## src/rtl/fg_input_conditioner.sv

```systemverilog
// Multi-channel input conditioner: per-channel synchronizer chain, debounce filter
// with a programmable stability length, and registered rise/fall strobes on the filtered level.
module fg_input_conditioner #(
  parameter int unsigned         CHANNELS   = 4,
  parameter int unsigned         STAGES     = 2,
  parameter int unsigned         FILTER_LEN = 4,
  parameter logic [CHANNELS-1:0] RST_VAL    = '0
) (
  input  logic                clk_i,
  input  logic                rst_i,
  input  logic [CHANNELS-1:0] async_i,
  output logic [CHANNELS-1:0] sync_o,
  output logic [CHANNELS-1:0] level_o,
  output logic [CHANNELS-1:0] rise_o,
  output logic [CHANNELS-1:0] fall_o
);

  localparam int unsigned     CntW   = $clog2(FILTER_LEN + 1);
  localparam logic [CntW-1:0] CntMax = CntW'(FILTER_LEN - 1);

  logic [CHANNELS-1:0] r_sync [STAGES];
  logic [CHANNELS-1:0] r_level;
  logic [CHANNELS-1:0] r_rise;
  logic [CHANNELS-1:0] r_fall;
  logic [CntW-1:0]     r_cnt [CHANNELS];

  logic [CHANNELS-1:0] w_sync;
  logic [CHANNELS-1:0] w_level_d;
  logic [CntW-1:0]     w_cnt_d [CHANNELS];

  assign w_sync = r_sync[STAGES-1];

  // Any cycle where the synchronized value agrees with the level restarts the count,
  // so only an unbroken run of FILTER_LEN mismatches moves the level.
  always_comb begin
    w_level_d = r_level;
    for (int k = 0; k < CHANNELS; k++) begin
      w_cnt_d[k] = '0;
      if (w_sync[k] != r_level[k]) begin
        if (r_cnt[k] == CntMax) begin
          w_level_d[k] = w_sync[k];
        end else begin
          w_cnt_d[k] = r_cnt[k] + CntW'(1);
        end
      end
    end
  end

  always_ff @(posedge clk_i) begin
    if (rst_i) begin
      for (int i = 0; i < STAGES; i++) begin
        r_sync[i] <= RST_VAL;
      end
      for (int k = 0; k < CHANNELS; k++) begin
        r_cnt[k] <= '0;
      end
      r_level <= RST_VAL;
      r_rise  <= '0;
      r_fall  <= '0;
    end else begin
      r_sync[0] <= async_i;
      for (int i = 1; i < STAGES; i++) begin
        r_sync[i] <= r_sync[i-1];
      end
      for (int k = 0; k < CHANNELS; k++) begin
        r_cnt[k] <= w_cnt_d[k];
      end
      r_level <= w_level_d;
      // Strobes are registered alongside the level so they coincide with its change.
      r_rise  <= w_level_d & ~r_level;
      r_fall  <= ~w_level_d & r_level;
    end
  end

  assign sync_o  = w_sync;
  assign level_o = r_level;
  assign rise_o  = r_rise;
  assign fall_o  = r_fall;

endmodule

```

## config.mk

```make
export PLATFORM = ihp-sg13g2
export DESIGN_NAME = fg_input_conditioner
export DESIGN_NICKNAME = d
export VERILOG_FILES = /design/src/rtl/fg_input_conditioner.sv
export SDC_FILE = /design/constraint.sdc
export NUM_CORES = 1
export LEC_CHECK = 0
export BUFFER_PORTS_ARGS = -buffer_cell sg13g2_buf_2
export CORE_MARGIN = 25
export CORE_UTILIZATION = 51
export CTS_BUF_LIST = sg13g2_buf_8
export DETAILED_ROUTE_END_ITERATION = 6
export GPL_TIMING_DRIVEN = 0
export PLACE_DENSITY = 0.74
export SYNTH_ARGS = -nofsm -noshare
export SYNTH_HDL_FRONTEND = slang
export SYNTH_SLANG_ARGS = --single-unit
```

## constraint.sdc

```tcl
create_clock -name clk_i -period 1.5 [get_ports clk_i]
set_clock_uncertainty 0.1 [all_clocks]
set_input_delay 0.3 -clock clk_i [delete_from_list [all_inputs] [get_ports clk_i]]
set_output_delay 0.3 -clock clk_i [all_outputs]
set_load 0.005 [all_outputs]
```

==> reports/summary.txt, run 1 <==
ANT nets after route: 0
DIE AREA: 14000 µm²
most frequent cells in the layout: dfrbpq_1, tiehi, buf_2
Row Count: 17
Sw Pwr: 0.247 mW
Crit Path Max Fanout: 8
FF/Latch Area: 1570 µm²
LEAKAGE: 103 nW
Final Hold Fails: 0
flop2flop setup slack: 0.65 ns
Num CTS Buffers: 9
multi-input logic area: 624 µm²
Clk Latency, worst-skew pair: 0.16 ns
CTS max path bufs: 2
status: completed
Post-CTS Resized: 0
vias in the first global route: 856
Finished Layout Cells: 173
type of origin of the critical path: primary input
area grow syn2layout: 27.2%
Post-DP HPWL: 2640 µm
die span in x: 118 µm
pwr/cell area: 621 nW/µm²
fill cell count: 187
post-synthesis xor/xnor area fraction: 4.88%
Pre-antenna DRT Iters: 4
setup tns final: 0 ns
Post-CTS Setup Bufs: 0
FF-to-FF End: fall_o[0]
pin count of the biggest net entering global routing: 9
Die H: 118 µm
CTS Sinks: 32
TAP cells: 0
mux contribution to synthesized area: 3.05%
pins over their fanout limit: 0
Synth Register Bits: 32
total power draw: 1.88 mW
Min-Delay Path Class: reg -> reg
Seq pwr share: 62.5%
Sw Ratio: 13.1%
Critical Path Start: rst_i
area share of the largest cell type after synthesis: 65.9%
Setup-failing EPs final: 0
fin nets: 181
final worst path period share: 73.5%
port buffer count: 20
max cap viols: 0
Starting Density: 54.7%
maximum VDD drop: 0.00553 V
Max Slew Vio Count: 0
Reg2Reg Depth: 2
RSZ-0062 raised after global routing: no
reg2reg start: r_cnt[0][0]
Simple-Gate Fraction of Synth Area: 18.3%
Compound-Gate Fraction of Synth Area: 0%
main combinational cell family by area after synthesis: simple AND/OR/NAND/NOR gates
Remaining DRCs: 0
CTS H-Tree Depth: 3
crit end category: flop
Internal: 1.63 mW
GRT overflow: 0
GR Util All Layers: 3.83%
synth warn: 1
WS Path Type: in -> reg
first-pass GRT wire length: 5620 µm
Worst Path Required: 1.40 ns
CTS tree: done
clk slew on worst S/H paths: 0.02 ns
Iter 0 DRT Violations: 76
drt wl/cell: 19.9 µm
syn_area_per_cell: 21.8 µm²
core area: 4350 µm²
Peak Freq: 907 MHz
drt total wl: 3440 µm
synth top area cells: dfrbpq_1, nor2b_1, nor4_1, xnor2_1, mux2_1
antenna fix cells: 0
Rel. slew slack: 91.7%
Synth cell types: 13
fin crit period: 1.10 ns
post-synthesis sequential area ratio: 65.9%
vias: 821
Slew @ Worst Pin: 0.209 ns
DR vias/cell: 4.75
combinational group share of total power: 2.7%
Final GP Congestion: 0.509
Worst Setup EP: fall_o[0]
hold buffers post-CTS: 0
Cells after Synth: 109
initial antenna violation count: 0
Yosys top cell by area: dfrbpq_1
share of cells above drive strength 1: 19.1%
Ports: 22
placed instance count: 164
post-layout util: 69.6%
worst hold margin: 0.156 ns
Root Driver: buf_8
WP data arrival: 1.00 ns
Clock Power Share: 34.7%
synthesized area: 2380 µm²
layout make-up:
| type | instances | share of cell area (%) |
|---|---|---|
| tie cells | 32 | 7.67 |
| repair buffers | 24 | 6.95 |
| inverters | 12 | 2.16 |
| flip-flops and latches | 32 | 51.8 |
| multi-input cells | 56 | 20.6 |
| clock buffers | 9 | 7.01 |
| plain buffers | 8 | 3.78 |
cells by family after synthesis:
kind of cell | after synthesis
XOR/XNOR | 8
buffers and inverters | 20
flip-flops | 32
multiplexers | 4
other | 1
AND/OR/NAND/NOR | 44
layer usage:
layer   global-route usage, %  vias to the layer above  wire length, µm
Metal1                      -                      480                -
Metal4                      0                        0               28
Metal3                   5.66                        6             1350
Metal5                      0                        -                0
Metal2                   10.2                      335             2060
sequential cells by signal, summed over array words and instances (netlist names):
signal and count:
r_sync 8, r_cnt 12, level_o 4, rise_o 4, fall_o 4
power groups by stage:
stage | Combinational (mW) | Sequential, mW | Clock, mW
5_1_grt | 0.0583 | 1.18 | 0.711
3_5_place_dp | 0.0503 | 1.18 | 0
4_1_cts | 0.0507 | 1.18 | 0.673
2_1_floorplan | 0.0365 | 1.18 | 0
6_report | 0.0513 | 1.18 | 0.653
3_3_place_gp | 0.0473 | 1.18 | 0
worst min-delay path by stage:
stage,cells past startpoint,to,from
3_5_place_dp,1,r_sync[0][6],r_sync[0][2]
3_3_place_gp,1,r_sync[0][6],r_sync[0][2]
2_1_floorplan,1,r_sync[0][4],r_sync[0][0]
4_1_cts,1,r_sync[0][6],r_sync[0][2]
5_1_grt,1,r_sync[0][6],r_sync[0][2]
6_report,1,r_sync[0][6],r_sync[0][2]
synth_stat cells:
library cell / count
and2_1: 4
buf_1: 4
buf_4: 1
buf_8: 3
dfrbpq_1: 32
inv_1: 12
mux2_1: 4
nand3b_1: 4
nor2b_1: 16
nor3_1: 8
nor4_1: 12
tiehi: 1
xnor2_1: 8
worst max-delay path, stage by stage:
cell	delay, ns
buf_8	0.06
buf_1	0.16
buf_8	0.12
buf_1	0.15
nor4_1	0.20
per-stage QoR:
step / cell area [µm²] / setup slack (ns)
after floorplan: 2600 / 0.697
after global placement: 2790 / 0.629
after detailed placement: 2810 / 0.213
after CTS: 3030 / 0.386
after global routing: 3030 / 0.325
final: 3030 / 0.398
Note: power is estimated with default switching activity, not from simulation.
==> run 2, diff against run 1 <==
PLACE_DENSITY = 0.78   (was 0.74)
clock period = 1 ns   (was 1.5 ns; I/O delays follow)
==> run 2 against run 1 <==
  * Highest routed layer unchanged
  * Sequential power increased by 49%
  * Count of clock-buffer cells in the layout unchanged
  * Design area about the same
  * Power grew 50%
  * Clock power grew 51%
  * Critical path type unchanged
  * Register-to-register slack got worse by 0.48 ns
  * Die area unchanged
  * Combinational power rose by 50%
==> reports/summary.txt, run 2 (synthesis results as in run 1) <==
clk slew on worst S/H paths: 0.02 ns (about the same)
Final Hold Fails: 0 (unchanged)
core area: 4350 µm² (unchanged)
fin crit period: 0.924 ns
FF/Latch Area: 1570 µm² (unchanged)
GR Util All Layers: 3.61% (-0.22 points)
pwr/cell area: 934 nW/µm² (+50%)
worst hold margin: 0.0867 ns (-0.0696 ns)
crit end category: flop
Placed Area: 2810 µm² (unchanged)
Setup-failing EPs final: 0 (unchanged)
Worst Path Required: 0.90 ns (-0.50 ns)
Rel. slew slack: 93.0% (+1.3 points)
share of cells above drive strength 1: 19.7% (+0.58 points)
WP data arrival: 0.82 ns (-0.18 ns)
drt wl/cell: 19.3 µm (-2.6%)
CTS H-Tree Depth: 3 (unchanged)
Num CTS Buffers: 9 (unchanged)
Crit Path Max Fanout: 8 (unchanged)
area grow syn2layout: 27.3% (about the same)
CTS max path bufs: 2 (unchanged)
Largest register FFs: 12 (unchanged)
maximum VDD drop: 0.0159 V (+190%)
hold buffers post-CTS: 0 (unchanged)
Die H: 118 µm (unchanged)
Peak Freq: 1080 MHz
pins over their fanout limit: 0 (unchanged)
Root Driver: buf_8
GRT overflow: 0 (unchanged)
total power draw: 2.83 mW (+50%)
DIE AREA: 14000 µm² (unchanged)
type of origin of the critical path: primary input
Ports: 22 (unchanged)
final worst path period share: 92.4%
Max Slew Vio Count: 0 (unchanged)
Row Count: 17 (unchanged)
RSZ-0062 raised after global routing: no
ANT nets after route: 0 (unchanged)
most frequent cells in the layout: dfrbpq_1, tiehi, buf_2
TAP cells: 0 (unchanged)
vias in the first global route: 818 (-4.4%)
Starting Density: 54.7% (unchanged)
status: completed
initial antenna violation count: 0 (unchanged)
Reg2Reg Depth: 2 (unchanged)
antenna fix cells: 0 (unchanged)
post-layout util: 69.6% (about the same)
multi-input logic area: 624 µm² (unchanged)
DR vias/cell: 4.66 (-1.8%)
drt total wl: 3350 µm (-2.6%)
largest register by flop count: r_cnt
hold depth: 2 (+1)
Pre-antenna DRT Iters: 4 (unchanged)
Post-DP HPWL: 2620 µm (-0.81%)
vias: 806 (-1.8%)
finished layout cell area: 3030 µm² (about the same)
port buffer count: 20 (unchanged)
Slew @ Worst Pin: 0.176 ns (-0.0331 ns)
LEAKAGE: 100 nW (-3.0%)
Post-CTS Resized: 1 (+1)
fin nets: 181 (unchanged)
Min-Delay Path Class: in -> reg
first-pass GRT wire length: 5300 µm (-5.6%)
Clk Latency, worst-skew pair: 0.16 ns (about the same)
CTS Sinks: 32 (unchanged)
fill cell count: 206 (+10%)
die span in x: 118 µm (unchanged)
pin count of the biggest net entering global routing: 9 (unchanged)
CTS tree: done
Final GP Congestion: 0.506 (-0.73%)
WS Path Type: in -> reg
max cap viols: 0 (unchanged)
largest registers: r_cnt (12), r_sync (8)
Iter 0 DRT Violations: 72 (-5.3%)
Remaining DRCs: 0 (unchanged)
Post-CTS Setup Bufs: 0 (unchanged)
## run 2: cell count changes in the layout (fill, tap and decap cells not counted)
cell,change
buf_1,-1
buf_2,+1
## run 2: layout make-up
| type | count | area share [%] |
|---|---|---|
| buffer | 8 | 3.77 |
| clock buffer | 9 | 7.01 |
| inverter | 12 | 2.16 |
| multi-input combinational | 56 | 20.6 |
| sequential | 32 | 51.8 |
| tie | 32 | 7.67 |
| timing repair buffer | 24 | 7.01 |
## run 2: final timing paths
path,startpoint,end,slack [ns]
worst max-delay path,rst_i,rise_o[3],0.08
worst min-delay path,async_i[2],r_sync[0][2],0.09
worst max register to register,r_cnt[3][0],rise_o[3],0.17
worst min register to register,r_sync[0][3],r_sync[0][7],0.16
## run 2: critical path, stage by stage
cell,delay [ns]
buf_8,0.06
buf_2,0.12
buf_8,0.10
buf_1,0.15
nor4_1,0.19
## run 2: metrics by stage
| step | worst slack, ns | TNS, ns | cells |
|---|---|---|---|
| after floorplan | 0.297 | 0 | 140 |
| after global placement | 0.233 | 0 | 160 |
| after detailed placement | -0.168 | -2.38 | 164 |
| after CTS | 0.0660 | 0 | 173 |
| after global routing | 0.0143 | 0 | 173 |
| final | 0.0765 | 0 | 173 |
## run 2: power by group
part	switching (mW)	internal, mW
clock network	0.330	0.658
logic	0.0395	0.0373
registers	0.00822	1.75
total	0.377	2.45
## run 2: per-layer routing
metal | wire length [µm] | track usage, %
Metal2 | 1940 | 9.52
Metal3 | 1380 | 5.40
Metal4 | 26 | 0
Metal5 | 0 | 0
==> run 3, diff against run 2 <==
CELL_PAD_IN_SITES_DETAIL_PLACEMENT = 1   (was unset)
CELL_PAD_IN_SITES_GLOBAL_PLACEMENT = 1   (was unset)
CORE_UTILIZATION = 42   (was 51)
GPL_TIMING_DRIVEN = unset   (was 0)
PLACE_DENSITY = 0.77   (was 0.78)
==> run 3 against run 2 <==
  * Fmax up 14%
  * Highest routed layer unchanged
  * Register-to-register slack gained 0.05 ns
  * Combinational power is 20% lower
  * Global-route usage barely moved
  * Critical endpoint is now level_o[3]
  * Sequential share of layout area rose by 1.6 points
  * Worst hold slack got worse by 0.0028 ns
  * Routed wire length is 5.3% higher
  * Utilization down 15 points
  * Power is 0.25% lower
==> reports/summary.txt, run 3 (synthesis results as in run 1) <==
pins over their fanout limit: 0 (unchanged)
Num CTS Buffers: 9 (unchanged)
multi-input logic area: 624 µm² (unchanged)
Clk Latency, worst-skew pair: 0.17 ns (about the same)
Die H: 125 µm (+5.9%)
Critical Path Start: level_o[3]
crit-path max cell delay: 0.23 ns (+0.04 ns)
worst-path cell chain: buf_2
Setup-failing EPs final: 0 (unchanged)
drt wl/cell: 21.0 µm (+8.4%)
GRT overflow: 0 (unchanged)
Worst Setup EP: level_o[3]
CTS Sinks: 32 (unchanged)
Clock Power Share: 35.3% (+0.4 points)
vias in the first global route: 889 (+8.7%)
initial antenna violation count: 0 (unchanged)
Post-CTS Resized: 0 (-1)
CTS H-Tree Depth: 3 (unchanged)
Remaining DRCs: 0 (unchanged)
status: completed
Crit Path Max Fanout: 5 (-3)
critical path depth: 1 (-4)
share of cells above drive strength 1: 17.9% (-1.8 points)
Ports: 22 (unchanged)
Peak Freq: 1240 MHz (+14%)
LEAKAGE: 147 nW (+47%)
drt total wl: 3520 µm (+5.3%)
Largest register FFs: 12 (unchanged)
ANT nets after route: 0 (unchanged)
post-layout util: 54.9% (-15 points)
pwr/cell area: 961 nW/µm² (+2.9%)
Pre-antenna DRT Iters: 4 (unchanged)
most frequent cells in the layout: dfrbpq_1, tiehi, buf_2
Post-CTS Setup Bufs: 0 (unchanged)
DIE AREA: 15700 µm² (+12%)
Worst Path Required: 0.70 ns (-0.20 ns)
maximum VDD drop: 0.00335 V (-79%)
Min-Delay Path Class: in -> reg
Starting Density: 44.5% (-10 points)
port buffer count: 21 (+5.0%)
FF/Latch Area: 1570 µm² (unchanged)
die span in x: 125 µm (+5.9%)
Post-DP HPWL: 2700 µm (+3.1%)
setup tns final: 0 ns (unchanged)
Final GP Congestion: 0.521 (+3.1%)
Sw Pwr: 0.383 mW (+1.5%)
max cap viols: 0 (unchanged)
fin nets: 176 (-2.8%)
Slew @ Worst Pin: 0.153 ns (-0.0229 ns)
largest register by flop count: r_cnt
Final WS setup: 0.193 ns (+0.116 ns)
Final Hold Fails: 0 (unchanged)
Setup WS pre-CTS: 0.131 ns (+0.299 ns)
Slowest cell on crit path: dfrbpq_1
Max Slew Vio Count: 0 (unchanged)
worst path bufs/invs: 1 (-3)
WP data arrival: 0.51 ns (-0.31 ns)
Rel. slew slack: 93.9% (+0.91 points)
flop2flop setup slack: 0.22 ns (+0.05 ns)
fill cell count: 358 (+74%)
Row Count: 19 (+2)
first-pass GRT wire length: 5820 µm (+9.8%)
antenna fix cells: 0 (unchanged)
hold buffers post-CTS: 0 (unchanged)
vias: 811 (+0.62%)
CTS max path bufs: 2 (unchanged)
clk slew on worst S/H paths: 0.02 ns (about the same)
Internal: 2.44 mW (-0.53%)
Root Driver: buf_8
fin crit period: 0.807 ns (-0.116 ns)
CTS tree: done
Iter 0 DRT Violations: 32 (-56%)
FF-to-FF End: level_o[3]
TAP cells: 0 (unchanged)
combinational group share of total power: 2.2% (-0.5 points)
type of origin of the critical path: flop
crit end category: primary output
final worst path period share: 80.7% (-12 points)
Seq pwr share: 62.5% (about the same)
largest registers: r_cnt (12), r_sync (8)
GR Util All Layers: 3.60% (-0.011 points)
DR vias/cell: 4.83 (+3.6%)
area grow syn2layout: 23.4%
reg2reg start: r_cnt[3][0]
pin count of the biggest net entering global routing: 9 (unchanged)
Reg2Reg Depth: 2 (unchanged)
WS Path Type: reg -> out
Sw Ratio: 13.6% (+0.24 points)
RSZ-0062 raised after global routing: no
CP top delay family: flip-flops
core area: 5340 µm² (+23%)
-- run 3: changes by cell type in the layout (fill, tap and decap cells not counted) --
cell | before | now
buf_1 | 7 | 6
buf_8 | 12 | 9
buf_4 | 1 | 0
-- run 3: through the flow --
stage | area, µm² | hold slack [ns] | power [mW] | std cells
2_1_floorplan | 2600 | 0.146 | 1.83 | 140
3_3_place_gp | 2720 | 0.148 | 1.83 | 159
5_1_grt | 2940 | 0.0667 | 2.93 | 168
6_report | 2940 | 0.0839 | 2.82 | 168
4_1_cts | 2940 | 0.0747 | 2.85 | 168
3_5_place_dp | 2720 | 0.150 | 1.84 | 159
-- run 3: worst min path at each step --
stage	from	end	cells after the start
after global placement	r_sync[0][3]	r_sync[0][7]	1
final	async_i[2]	r_sync[0][2]	2
after global routing	async_i[1]	r_sync[0][1]	2
after floorplan	r_sync[0][0]	r_sync[0][4]	1
after detailed placement	r_sync[0][2]	r_sync[0][6]	1
after CTS	async_i[2]	r_sync[0][2]	2
-- run 3: routing by layer --
metal | wire length (µm) | track usage, %
Metal3 | 1460 | 5.56
Metal2 | 2040 | 9.25
Metal5 | 0 | 0
Metal4 | 20 | 0
-- run 3: area by class of cell --
type | instances | area share (%)
Clock buffer | 9 | 7.23
Sequential cell | 32 | 53.4
Timing Repair Buffer | 27 | 7.97
Tie cell | 32 | 7.91
Multi-Input combinational cell | 56 | 21.3
Inverter | 12 | 2.22
-- run 3: power by group through the flow --
| stage | clock network (mW) | logic, mW | registers (mW) |
|---|---|---|---|
| after floorplan | 0 | 0.0547 | 1.77 |
| after global placement | 0 | 0.0577 | 1.78 |
| after detailed placement | 0 | 0.0598 | 1.78 |
| after CTS | 1.03 | 0.0600 | 1.76 |
| after global routing | 1.09 | 0.0710 | 1.76 |
| final | 0.995 | 0.0615 | 1.76 |
